### src/rtl/keypad_io_pkg.sv
// Shared constants for keypad_display_io: key map, seven-segment font and
// counter widths.
package keypad_io_pkg;

  localparam int ROW_W   = 2;
  localparam int DIGIT_W = 2;

  // KEY_MAP[row][col]; each 16-bit group is one row, col3 in the top nibble.
  localparam logic [3:0][3:0][3:0] KEY_MAP = 64'hDEF0_C987_B654_A321;

  // Active-high gfedcba patterns, SEG_FONT[n] is the glyph for hex digit n.
  localparam logic [15:0][6:0] SEG_FONT = {
    7'h71, 7'h79, 7'h5E, 7'h39, 7'h7C, 7'h77, 7'h6F, 7'h7F,
    7'h07, 7'h7D, 7'h6D, 7'h66, 7'h4F, 7'h5B, 7'h06, 7'h3F
  };

endpackage

### src/rtl/sevenseg_mux.sv
// Four-digit multiplexed seven-segment driver: refresh counter, digit select
// and hex font decode with registered active-low outputs.
module sevenseg_mux
  import keypad_io_pkg::*;
#(
  parameter int REFRESH_DIV = 50000
) (
  input  logic        clk,
  input  logic        reset,
  input  logic [15:0] value,
  output logic [3:0]  grounds,
  output logic [6:0]  display
);

  localparam logic [31:0] REFRESH_LAST = REFRESH_DIV - 1;

  logic [31:0]        refresh_cnt_reg;
  logic [DIGIT_W-1:0] digit_reg;
  logic [3:0]         nibble;

  assign nibble = value[{digit_reg, 2'b00} +: 4];

  always_ff @(posedge clk or posedge reset) begin
    if (reset) begin
      refresh_cnt_reg <= '0;
      digit_reg       <= '0;
      grounds         <= 4'b1111;
      display         <= 7'b1111111;
    end else begin
      // Outputs follow the current digit index; the index moves on afterwards.
      grounds <= ~(4'b0001 << digit_reg);
      display <= ~SEG_FONT[nibble];
      if (refresh_cnt_reg == REFRESH_LAST) begin
        refresh_cnt_reg <= '0;
        digit_reg       <= digit_reg + 1'b1;
      end else begin
        refresh_cnt_reg <= refresh_cnt_reg + 1'b1;
      end
    end
  end

endmodule

### src/rtl/keypad_display_io.sv
// Keypad scanner with scan-count debounce, CPU read mux and display driver.
// Define KEYPAD_DEBOUNCE_EN for multi-scan debounce; otherwise one scan accepts.
module keypad_display_io
  import keypad_io_pkg::*;
#(
  parameter int SCAN_DIV       = 1000,
  parameter int DEBOUNCE_SCANS = 4,
  parameter int REFRESH_DIV    = 50000
) (
  input  logic        clk,
  input  logic        reset,
  output logic [3:0]  rowwrite,
  input  logic [3:0]  colread,
  input  logic        statusordata,
  input  logic        ack,
  output logic [15:0] keyout,
  input  logic [15:0] seven_seg_data,
  output logic [3:0]  grounds,
  output logic [6:0]  display
);

  localparam logic [31:0] SCAN_LAST = SCAN_DIV - 1;
`ifdef KEYPAD_DEBOUNCE_EN
  localparam logic [31:0] ACCEPT_SCANS = DEBOUNCE_SCANS;
`else
  // DEBOUNCE_SCANS has no effect here: a single sighting is enough.
  localparam logic [31:0] ACCEPT_SCANS = 1 + 0 * DEBOUNCE_SCANS;
`endif

  logic [ROW_W-1:0] row_reg;
  logic [31:0]      scan_cnt_reg;
  logic             found_reg;
  logic [3:0]       cand_reg;
  logic [3:0]       last_reg, last_next;
  logic [31:0]      deb_cnt_reg, deb_cnt_next;
  logic             held_reg, held_next;
  logic [3:0]       keycode_reg;
  logic             valid_reg;

  logic       row_end, scan_end, col_hit, hit, scan_found, accept;
  logic [1:0] col_idx;
  logic [3:0] code_now, scan_code;

  assign rowwrite = ~(4'b0001 << row_reg);
  assign keyout   = statusordata ? {15'b0, valid_reg} : {12'b0, keycode_reg};

  assign row_end  = (scan_cnt_reg == SCAN_LAST);
  assign scan_end = row_end && (row_reg == 2'd3);

  // Lowest active-low column wins.
  always_comb begin
    col_hit = 1'b1;
    col_idx = 2'd0;
    casez (colread)
      4'b???0: col_idx = 2'd0;
      4'b??01: col_idx = 2'd1;
      4'b?011: col_idx = 2'd2;
      4'b0111: col_idx = 2'd3;
      default: col_hit = 1'b0;
    endcase
  end

  assign code_now   = KEY_MAP[row_reg][col_idx];
  assign hit        = row_end && col_hit;
  assign scan_found = found_reg || hit;
  assign scan_code  = found_reg ? cand_reg : code_now;

  // End-of-scan debounce: an empty scan re-arms, a held key never re-accepts.
  always_comb begin
    accept       = 1'b0;
    deb_cnt_next = deb_cnt_reg;
    last_next    = last_reg;
    held_next    = held_reg;
    if (scan_end) begin
      if (!scan_found) begin
        deb_cnt_next = '0;
        held_next    = 1'b0;
      end else if (!held_reg) begin
        if (deb_cnt_reg != '0 && scan_code == last_reg)
          deb_cnt_next = deb_cnt_reg + 1'b1;
        else
          deb_cnt_next = 32'd1;
        last_next = scan_code;
        if (deb_cnt_next >= ACCEPT_SCANS) begin
          accept       = 1'b1;
          held_next    = 1'b1;
          deb_cnt_next = '0;
        end
      end
    end
  end

  always_ff @(posedge clk or posedge reset) begin
    if (reset) begin
      row_reg      <= '0;
      scan_cnt_reg <= '0;
      found_reg    <= 1'b0;
      cand_reg     <= '0;
      last_reg     <= '0;
      deb_cnt_reg  <= '0;
      held_reg     <= 1'b0;
      keycode_reg  <= '0;
      valid_reg    <= 1'b0;
    end else begin
      if (row_end) begin
        scan_cnt_reg <= '0;
        row_reg      <= row_reg + 1'b1;
      end else begin
        scan_cnt_reg <= scan_cnt_reg + 1'b1;
      end
      if (scan_end) begin
        found_reg <= 1'b0;
      end else if (hit && !found_reg) begin
        found_reg <= 1'b1;
        cand_reg  <= code_now;
      end
      deb_cnt_reg <= deb_cnt_next;
      last_reg    <= last_next;
      held_reg    <= held_next;
      // Acceptance beats a simultaneous ack.
      if (accept) begin
        keycode_reg <= scan_code;
        valid_reg   <= 1'b1;
      end else if (ack) begin
        valid_reg <= 1'b0;
      end
    end
  end

  sevenseg_mux #(
    .REFRESH_DIV(REFRESH_DIV)
  ) u_sevenseg (
    .clk     (clk),
    .reset   (reset),
    .value   (seven_seg_data),
    .grounds (grounds),
    .display (display)
  );

endmodule

### config.mk
export PLATFORM = ihp-sg13g2
export DESIGN_NAME = keypad_display_io
export DESIGN_NICKNAME = d
export VERILOG_FILES = /design/src/rtl/keypad_io_pkg.sv /design/src/rtl/sevenseg_mux.sv /design/src/rtl/keypad_display_io.sv
export SDC_FILE = /design/constraint.sdc
export NUM_CORES = 1
export LEC_CHECK = 0
export BUFFER_PORTS_ARGS = -buffer_cell sg13g2_buf_2
export CAP_MARGIN = 30
export CORE_AREA = 30 30 166 169
export DETAILED_ROUTE_END_ITERATION = 8
export DIE_AREA = 0 0 196 199
export PLACE_DENSITY = 0.72
export RECOVER_POWER = 25
export REMOVE_ABC_BUFFERS = 1
export SKIP_LAST_GASP = 1
export SLEW_MARGIN = 5
export SYNTH_ARGS = -nofsm -noshare
export SYNTH_HDL_FRONTEND = slang
export SYNTH_SLANG_ARGS = --single-unit
### constraint.sdc
create_clock -name clk -period 6.7 [get_ports clk]
set_input_delay 2.01 -clock clk [delete_from_list [all_inputs] [get_ports clk]]
set_output_delay 2.01 -clock clk [all_outputs]
set_load 0.01 [all_outputs]
Word level (Yosys, flattened, before mapping)
Memory sizes are Yosys's and may differ from the RTL's.
Index checks and enable logic that the tools add are counted.
- logic and storage cells: 81
- register bits: 126
- memories kept: 1
- output and inout port bits: 31
- ROM bits: 112
- memories (memory ; depth ; width ; rd ports ; clocked after Yosys merged registers in ; wr ports ; line ; source):
    (no name shown) ; 16 ; 7 ; 1 ; 0 ; 0 ; sevenseg_mux.sv:32 ; display <= ~SEG_FONT[nibble];
- shifts and indexed selects: 3
- reduce and logical (&&, ||, !) cells: 13
- add/sub/neg operators: 5
- equality and inequality tests: 8
- order comparisons: 4
- bitwise logic cells: 6
- multiplexer cells: 28
- operators with widths (kind ; number):
    2-to-1 mux 32 bit ; 9
    adder 32 x 1 -> 32 bit, second input constant ; 3
    binary-select mux 16 bit (select 2 bit) ; 1
    == test 32 x 10 -> 1 bit, second input constant ; 1
    == test 32 x 16 -> 1 bit, second input constant ; 1
    greater-or-equal comparator 32 x 1 -> 1 bit, second input constant ; 1
    nonzero test 32 bit ; 1
    2-to-1 mux 16 bit ; 1
    indexed part select 16 x 5 -> 4 bit ; 1
    2-to-1 mux 4 bit ; 3
    2-to-1 mux 1 bit ; 11
    binary-select mux 4 bit (select 2 bit) ; 1
    inverter 4 bit ; 2
    << shifter 1 x 2 -> 4 bit, first input constant ; 2
    2-to-1 mux 7 bit ; 1
    inverter 7 bit ; 1
    < comparator 2 x 3 -> 1 bit, second input constant ; 2
    case mux 2 bit (3 select lines) ; 1
    < comparator 4 x 5 -> 1 bit, second input constant ; 1
    adder 2 x 1 -> 2 bit, second input constant ; 2
    == test 4 x 3 -> 1 bit, second input constant ; 1
    == test 4 bit ; 1
    logical AND 1 bit ; 4
    AND reduction 2 bit ; 2
    other kinds (10) ; 13

Depth between registers and ports, before layout
Gate-level depths: netlist (run 1).
- word-level depth: 17
- mapped depth: 8

Modules after synthesis
A second synthesis (run 1) with hierarchy kept.
- cell total of the unflattened synthesis: 425
- area, all modules: 8012.3 um^2
- by module, submodules not included (module ; sequential area each (um^2) ; area each (um^2) ; cells an instance ; times used):
    keypad_display_io ; 2204.5 ; 4107.8 ; 225 ; 1
    sevenseg_mux ; 2204.5 ; 3904.6 ; 200 ; 1

Least setup slack after synthesis (run 1)
OpenSTA, ideal clock, no wires.
- kind: input-to-output
- start point: input port statusordata
- end point: output port keyout[0]
- arrival time: 2167 ps
- required time: 4690 ps
- stages on the path: 1
- path slack: 2523 ps
- cells stage by stage: mux2_1
- word-level cells in the longest chain between the ends: 1
- ends and longest elaborated chain (what ; line ; source):
    start: declaration ; keypad_display_io.sv:14 ; input logic statusordata,
    2-to-1 mux 4 bit ; keypad_display_io.sv:45 ; assign keyout = statusordata ? {15'b0, valid_reg} : {12'b0, keycode_reg};
    end: declaration ; keypad_display_io.sv:16 ; output logic [15:0] keyout,
Every way passes these cells.

Final worst setup path (run 1)
Ends and elaborated chain as after synthesis.

==> impl_metrics.json, run 1 <==
{
  "outcome": "finished with violations",
  "violations": "fanout limit",
  "clk_path_buf_depth": 2,
  "dp_cells": 476,
  "maxCapViolations": 0,
  "finalSetupTns_ps": 0,
  "hold_start": "u_sevenseg.refresh_cnt_reg[17]$_DFF_PP0_",
  "hold_depth": 1,
  "numPortBuffers": 42,
  "min_path_type": "reg -> reg",
  "final_common_cell": "dfrbpq_1",
  "ir_worst_vdd_v": 0.000851,
  "dieArea_um2": 39000,
  "drt-initial-drc-count": 169,
  "worstSetupEndpointType": "output port",
  "powerDensity_nw_per_um2": 121,
  "post_cts_resized": 0,
  "clkSinkCount": 90,
  "wl_mm": 12.3,
  "seqPwrFrac_pct": 67.5,
  "synth_compound_area_share_pct": 3.06,
  "critPathMaxFanout": 4,
  "drv_fanout": 1,
  "ant_nets": 0,
  "pin_count": 55,
  "clk_pin_slew_worst_paths_ps": 30,
  "r2r_start": "scan_cnt_reg[5]$_DFF_PP0_",
  "hpwl_mm": 9.67,
  "gr-total-overflow": 0,
  "switching_power_w": 0.000153,
  "placed_area_um2": 8450,
  "p_int_w": 0.000922,
  "yosys-mux-area-fraction_pct": 4.30,
  "metal4_length_um": 159,
  "hold_viol": 0,
  "grt_max_degree": 17,
  "fin_area_um2": 8860,
  "track_usage_pct": 4.39,
  "antenna_found_initial": 0,
  "critPathMaxStageDelay_ps": 160,
  "viasPerCell": 6.13,
  "start_util_pct": 44.4,
  "routed-via-count": 3058,
  "grt_pass1_vias": 3131,
  "die_h_um": 199,
  "cp_slowest_cell": "mux2_1",
  "combPwrFrac_pct": 3.7,
  "cp.required_ps": 4690,
  "power_frac_clock_pct": 28.9,
  "cp.arrival_ps": 2330,
  "postCtsSetupRepairBufs": 0,
  "metal3WireLength_mm": 4.90,
  "nNetsFinal": 519,
  "final_cell_mix": "dfrbpq_1 (90), xnor2_1 (47), buf_2 (42)",
  "antenna_cells": 0,
  "clk_latency_ps": 340,
  "hold_end": "u_sevenseg.refresh_cnt_reg[17]$_DFF_PP0_",
  "rows": 36,
  "cellLeakagePower_nw": 645,
  "rsz0062_at_grt": "false",
  "ys.flop_type": "dfrbpq_1",
  "synth_seq_cells": 90,
  "setup_slack_ps": 2360,
  "root_buffer": "buf_4",
  "wl_metal2_mm": 7.22,
  "min_period_ps": 4340,
  "drc_errors": 0,
  "setup_violations": 0,
  "htreeDepth": 4,
  "postSynthAreaPerCell_um2": 18.5,
  "layout.cells.non_filler": 499,
  "synth_comb_area_leader": "simple AND/OR/NAND/NOR gates",
  "slew_headroom_pct": 78.7,
  "ys_seq_area_share_pct": 53.9,
  "synthCells": 443,
  "grt_pass1_wl_mm": 20.0,
  "dieWidth_um": 196,
  "r2r_end": "keycode_reg[0]$_DFFE_PP0P_",
  "worst_pin_slew_ps": 534,
  "r2r_cells": 5,
  "path_delay_family": "buffers and inverters",
  "first_pass_iters": 4,
  "n_tap_cell": 0,
  "place_congestion": 0.500,
  "critPathKind": "in -> out",
  "p_sw_share_pct": 14.2,
  "area_growth_pct": 8.32,
  "clock.fmax_mhz": 230,
  "routedWlPerCell_um": 24.6,
  "yosysWarnings": 1,
  "cts-buffers-inserted": 17,
  "slew_viol_final": 0,
  "core_um2": 18400,
  "critical_path.most_common_cell": "buf_2",
  "synth-simple-area-share_pct": 20.9,
  "dp_slack_ps": 2350,
  "synthXorXnorAreaFrac_pct": 11.7,
  "crit_chain": "buf_2, mux2_1, buf_2",
  "fin_crit_sh_pct": 64.8,
  "syn_area_um2": 8180,
  "layout-drive-gt1-share_pct": 12.4,
  "critPathBufInv": 2,
  "yosysUniqueCellTypes": 32,
  "hold_buffers": 0,
  "start_kind": "input pin",
  "skew_ps": 9.51,
  "r2r_slack_ps": 5100,
  "cts_tree": "built"
}
==> synthesized netlist by cell type (all sizes together), types with 9 or more instances <==
| master | number | area share (%) |
|---|---|---|
| nand3 | 21 | 2.3 |
| nand2 | 28 | 2.5 |
| dfrbpq | 90 | 54 |
| inv | 33 | 2.2 |
| xor2 | 19 | 3.4 |
| nor2b | 12 | 1.3 |
| o21ai | 12 | 1.3 |
| xnor2 | 47 | 8.3 |
| nor2 | 28 | 2.5 |
| nand4 | 19 | 2.5 |
| nor4 | 14 | 2.4 |
| and2 | 16 | 1.8 |
| nor3 | 10 | 1.2 |
| and4 | 9 | 1.6 |
| buf | 38 | 3.9 |
| mux2 | 11 | 2.4 |
==> cell families (layout without fill, tap and decap cells) <==
group / after synthesis / after routing
AO/OA/AOI/OAI: 24 / 24
flip-flops: 90 / 90
multiplexers: 15 / 15
buffers and inverters: 71 / 116
other: 1 / 12
AND/OR/NAND/NOR: 176 / 176
XOR/XNOR: 66 / 66
==> cell type report <==
type / instances / area (um^2)
tie cells: 12 / 87.1
fillers: 1037 / 9560
clock buffers: 17 / 392
inverters: 33 / 180
clock inverters: 6 / 32.7
repair buffers: 60 / 512
flip-flops and latches: 90 / 4410
multi-input cells: 281 / 3250
==> per-stage QoR <==
stage          hold WS (ps)  util (%)  total power (W)
2_1_floorplan           258         -         0.000759
3_3_place_gp            273      45.9         0.000771
3_5_place_dp            283      45.9         0.000772
4_1_cts                 292      48.2          0.00108
5_1_grt                 300      48.1          0.00111
6_report                289      48.1          0.00108
==> per-layer routing <==
metal	part of all wire, %	vias to the layer above	track usage (%)
Metal5	0	-	0
Metal4	1.3	0	0
Metal3	40	43	6.48
Metal2	59	1363	11.7
Metal1	-	1652	-
==> worst reg2reg max path: cells and delay by family (launching register included) <==
| kind | cells | stage delay, ps |
|---|---|---|
| flip-flops | 1 | 230 |
| AND/OR/NAND/NOR | 4 | 1080 |
| multiplexers | 1 | 160 |
==> power groups by stage <==
| stage | clock network [W] | registers [W] | logic (W) |
|---|---|---|---|
| finish | 0.000311 | 0.000726 | 0.0000393 |
| global placement | 0 | 0.000733 | 0.0000382 |
| floorplan | 0 | 0.000735 | 0.0000241 |
| detailed placement | 0 | 0.000733 | 0.0000392 |
| CTS | 0.000319 | 0.000726 | 0.0000392 |
| global route | 0.000338 | 0.000725 | 0.0000442 |
==> worst max path at each step <==
stage	startpoint	endpoint	slack [ps]	cells after the start
6_report	statusordata	keyout[0]	2360	3
5_1_grt	statusordata	keyout[0]	2340	3
4_1_cts	statusordata	keyout[0]	2350	3
3_5_place_dp	statusordata	keyout[0]	2350	3
3_3_place_gp	statusordata	keyout[0]	2360	3
2_1_floorplan	statusordata	keyout[0]	2520	1
No activity file was read; power rests on OpenSTA's default activity.
==> run 2, diff against run 1 <==
==> constraint.sdc (replaced) <==
create_clock -name clk -period 4.2 [get_ports clk]
set_input_delay 1.26 -clock clk [delete_from_list [all_inputs] [get_ports clk]]
set_output_delay 1.26 -clock clk [all_outputs]
set_load 0.01 [all_outputs]
==> impl_metrics.json, run 2 (synthesis results as in run 1) <==
{
  "outcome": "finished with violations",
  "violations": "fanout limit",
  "routed-via-count": 3013,
  "wl_mm": 12.2,
  "grt_max_degree": 17,
  "hpwl_mm": 9.68,
  "setup_violations": 0,
  "dieArea_um2": 39000,
  "maxCapViolations": 0,
  "first_pass_iters": 4,
  "clock.fmax_mhz": 352,
  "drv_fanout": 1,
  "finalSetupTns_ps": 0,
  "root_buffer": "buf_4",
  "n_tap_cell": 0,
  "critPathKind": "in -> out",
  "worstSetupEndpointType": "output port",
  "start_kind": "input pin",
  "grt_use_metal2_pct": 11.9,
  "slew_headroom_pct": 76.5,
  "start_util_pct": 44.4,
  "cellLeakagePower_nw": 643,
  "hold_start": "u_sevenseg.refresh_cnt_reg[31]$_DFF_PP0_",
  "ant_nets": 0,
  "core_um2": 18400,
  "cts-buffers-inserted": 17,
  "postCtsSetupRepairBufs": 0,
  "nNetsFinal": 519,
  "gr-total-overflow": 0,
  "rsz0062_at_grt": "false",
  "clk_latency_ps": 340,
  "skew_ps": 5.09,
  "area_growth_pct": 8.30,
  "grt_use_metal3_pct": 6.20,
  "min_path_type": "reg -> reg",
  "grt.busiest_layer": "Metal2",
  "grt_pass1_wl_mm": 19.6,
  "fillers": 1048,
  "fin_util_pct": 48.1,
  "powerDensity_nw_per_um2": 194,
  "antenna_found_initial": 0,
  "worst_pin_slew_ps": 588,
  "cts_tree": "built",
  "rows": 36,
  "routedWlPerCell_um": 24.5,
  "track_usage_pct": 4.35,
  "grtUsagemetal4_pct": 0,
  "drt-initial-drc-count": 116,
  "crit_path_start": "statusordata",
  "fin_crit_sh_pct": 67.6,
  "slew_viol_final": 0,
  "clkSinkCount": 90,
  "pin_count": 55,
  "hold_buffers": 0,
  "drc_errors": 0,
  "cp.required_ps": 2940,
  "hold_viol": 0,
  "clk_pin_slew_worst_paths_ps": 30,
  "ir_worst_vdd_v": 0.00175,
  "numPortBuffers": 42,
  "antenna_cells": 0,
  "setup_slack_ps": 1360,
  "dieWidth_um": 196,
  "place_congestion": 0.501,
  "critPathMaxFanout": 4,
  "viasPerCell": 6.04,
  "layout-drive-gt1-share_pct": 12.2,
  "htreeDepth": 4,
  "clk_path_buf_depth": 2,
  "dp_slack_ps": 1350,
  "die_h_um": 199,
  "grt_pass1_vias": 3118,
  "final_common_cell": "dfrbpq_1",
  "cp.arrival_ps": 1580,
  "min_period_ps": 2840,
  "r2r_start": "scan_cnt_reg[5]$_DFF_PP0_",
  "post_cts_resized": 0,
  "final_cell_mix": "dfrbpq_1 (90), xnor2_1 (47), buf_2 (41)"
}
[run 2: final timing paths]
path / endpoint / slack (ps) / cells past startpoint
min in group asynchronous: u_sevenseg.refresh_cnt_reg[7]$_DFF_PP0_ / 1220 / 2
worst max register to register: keycode_reg[2]$_DFFE_PP0P_ / 2530 / 5
worst min-delay path: u_sevenseg.refresh_cnt_reg[31]$_DFF_PP0_ / 280 / 1
worst min register to register: u_sevenseg.refresh_cnt_reg[31]$_DFF_PP0_ / 280 / 1
worst max-delay path: keyout[0] / 1360 / 3
max in group asynchronous: scan_cnt_reg[21]$_DFF_PP0_ / 2100 / 6
[run 2: area by class of cell]
cell class / instances / area (um^2) / area share (%)
multi-input cells: 281 / 3250 / 36.7
flip-flops and latches: 90 / 4410 / 49.8
tie cells: 12 / 87.1 / 0.983
clock buffers: 17 / 392 / 4.42
clock inverters: 6 / 32.7 / 0.369
repair buffers: 60 / 510 / 5.76
inverters: 33 / 180 / 2.03
[run 2: per-stage QoR]
step	hold slack [ps]	area (um^2)	total power, W	std cells
floorplan	258	7940	0.00121	416
global placement	271	8450	0.00123	476
detailed placement	273	8450	0.00123	476
CTS	283	8880	0.00173	499
global route	292	8860	0.00177	499
finish	283	8860	0.00172	499
[run 2: per-layer routing]
layer   share of wire (%)  wire, um  vias to the layer above
Metal5                  0         0                        -
Metal4                1.1       138                        0
Metal3                 39      4780                       38
Metal2                 60      7320                     1329
Metal1                  -         -                     1646
[run 2: where the power goes]
part	internal (W)	switching [W]
logic	0.0000263	0.0000362
clock network	0.000291	0.000206
registers	0.00115	0.00000510
total	0.00147	0.000247
[run 2: worst max-delay path, stage by stage]
cell and delay, ps:
buf_2 70, mux2_1 160, buf_2 90
==> run 3, diff against run 2 <==
--- a/config.mk
+++ b/config.mk
@@ -10,7 +10,7 @@
 export CORE_AREA = 30 30 166 169
 export DETAILED_ROUTE_END_ITERATION = 8
 export DIE_AREA = 0 0 196 199
-export PLACE_DENSITY = 0.72
+export PLACE_DENSITY = 0.74
 export RECOVER_POWER = 25
 export REMOVE_ABC_BUFFERS = 1
 export SKIP_LAST_GASP = 1
==> constraint.sdc (replaced) <==
create_clock -name clk -period 2.39 [get_ports clk]
set_input_delay 0.717 -clock clk [delete_from_list [all_inputs] [get_ports clk]]
set_output_delay 0.717 -clock clk [all_outputs]
set_load 0.01 [all_outputs]
==> impl_metrics.json, run 3 (synthesis results as in run 1) <==
{
  "outcome": "finished with violations",
  "violations": "fanout limit",
  "routed-via-count": 3102,
  "cellLeakagePower_nw": 645,
  "combPwrFrac_pct": 3.7,
  "fin_crit_sh_pct": 73.3,
  "layout.cells.non_filler": 502,
  "hold_buffers": 0,
  "dieWidth_um": 196,
  "p_int_w": 0.00258,
  "nNetsFinal": 522,
  "cp.required_ps": 1670,
  "gr-total-overflow": 0,
  "antenna_found_initial": 0,
  "slew_viol_final": 0,
  "final_common_cell": "dfrbpq_1",
  "r2r_start": "scan_cnt_reg[5]$_DFF_PP0_",
  "cp.arrival_ps": 1030,
  "clk_pin_slew_worst_paths_ps": 30,
  "drv_fanout": 1,
  "root_buffer": "buf_4",
  "drt-initial-drc-count": 191,
  "cts-buffers-inserted": 17,
  "first_pass_iters": 4,
  "track_usage_pct": 4.29,
  "switching_power_w": 0.000440,
  "p_sw_share_pct": 14.5,
  "die_h_um": 199,
  "fillers": 1034,
  "post_cts_resized": 0,
  "start_util_pct": 44.4,
  "pin_count": 55,
  "routedWlPerCell_um": 24.3,
  "clk_path_buf_depth": 2,
  "drc_errors": 0,
  "cts_tree": "built",
  "htreeDepth": 4,
  "min_period_ps": 1750,
  "ir_worst_vdd_v": 0.00842,
  "dp_cells": 479,
  "layout-drive-gt1-share_pct": 12.7,
  "critPathMaxFanout": 4,
  "clock.fmax_mhz": 571,
  "powerDensity_nw_per_um2": 340,
  "worstSetupEndpointType": "output port",
  "clk_latency_ps": 330,
  "rows": 36,
  "n_tap_cell": 0,
  "worst_pin_slew_ps": 407,
  "dieArea_um2": 39000,
  "power_frac_clock_pct": 29.1,
  "hold_start": "scan_cnt_reg[31]$_DFF_PP0_",
  "slew_headroom_pct": 83.8,
  "grt_max_degree": 17,
  "fin_util_pct": 48.3,
  "hold_end": "scan_cnt_reg[31]$_DFF_PP0_",
  "r2r_slack_ps": 750,
  "place_congestion": 0.503,
  "grt_pass1_vias": 3159,
  "r2r_cells": 5,
  "viasPerCell": 6.18,
  "hold_depth": 1,
  "hpwl_mm": 9.57,
  "wl_mm": 12.2,
  "final_cell_mix": "dfrbpq_1 (90), xnor2_1 (47), buf_2 (42)",
  "area_growth_pct": 8.81,
  "setup_violations": 0,
  "numPortBuffers": 42,
  "ant_nets": 0,
  "antenna_cells": 0,
  "min_path_type": "reg -> reg",
  "seqPwrFrac_pct": 67.3,
  "grt_pass1_wl_mm": 19.6,
  "clkSinkCount": 90,
  "start_kind": "input pin",
  "maxCapViolations": 0,
  "rsz0062_at_grt": "false",
  "r2r_end": "keycode_reg[0]$_DFFE_PP0P_",
  "skew_ps": 3.24,
  "critPathKind": "in -> out",
  "core_um2": 18400,
  "hold_viol": 0,
  "postCtsSetupRepairBufs": 0
}
## run 3: worst max-delay path by stage
stage / start / to / slack [ps]
detailed placement: statusordata / keyout[0] / 640
global route: statusordata / keyout[0] / 620
CTS: statusordata / keyout[0] / 640
floorplan: reset / cand_reg[0]$_DFFE_PP0P_ / -90
global placement: statusordata / keyout[0] / 640
finish: statusordata / keyout[0] / 640
## run 3: worst max-delay path, stage by stage
cell and delay [ps]:
buf_2 70, mux2_1 160, buf_2 90
## run 3: area by class of cell
type	count	area [um^2]	share of cell area, %
sequential	90	4410	49.5
multi-input combinational	281	3270	36.7
timing repair buffer	63	533	5.99
clock buffer	17	392	4.40
inverter	33	180	2.02
tie	12	87.1	0.979
clock inverter	6	32.7	0.367
## run 3: stage by stage
stage | power, W | hold WS, ps | TNS (ps) | cell area (um^2) | worst slack, ps
after floorplan | 0.00213 | 258 | -8070 | 7940 | -89.7
after global placement | 0.00216 | 270 | 0 | 8480 | 638
after detailed placement | 0.00217 | 285 | 0 | 8480 | 637
after CTS | 0.00305 | 294 | 0 | 8900 | 636
after global routing | 0.00312 | 307 | 0 | 8900 | 621
final | 0.00302 | 289 | 0 | 8900 | 639
## run 3: power groups by stage
stage | Sequential [W] | Combinational, W | Clock, W
2_1_floorplan | 0.00206 | 0.0000674 | 0
3_3_place_gp | 0.00206 | 0.000107 | 0
3_5_place_dp | 0.00206 | 0.000111 | 0
4_1_cts | 0.00203 | 0.000111 | 0.000901
5_1_grt | 0.00203 | 0.000125 | 0.000960
6_report | 0.00203 | 0.000111 | 0.000879
## run 3: routing by layer
layer / wire (um) / vias to the layer above / track usage (%)
Metal5: 0 / - / 0
Metal4: 249 / 0 / 0
Metal3: 4930 / 52 / 6.39
Metal2: 7020 / 1387 / 11.4
Metal1: - / 1663 / -
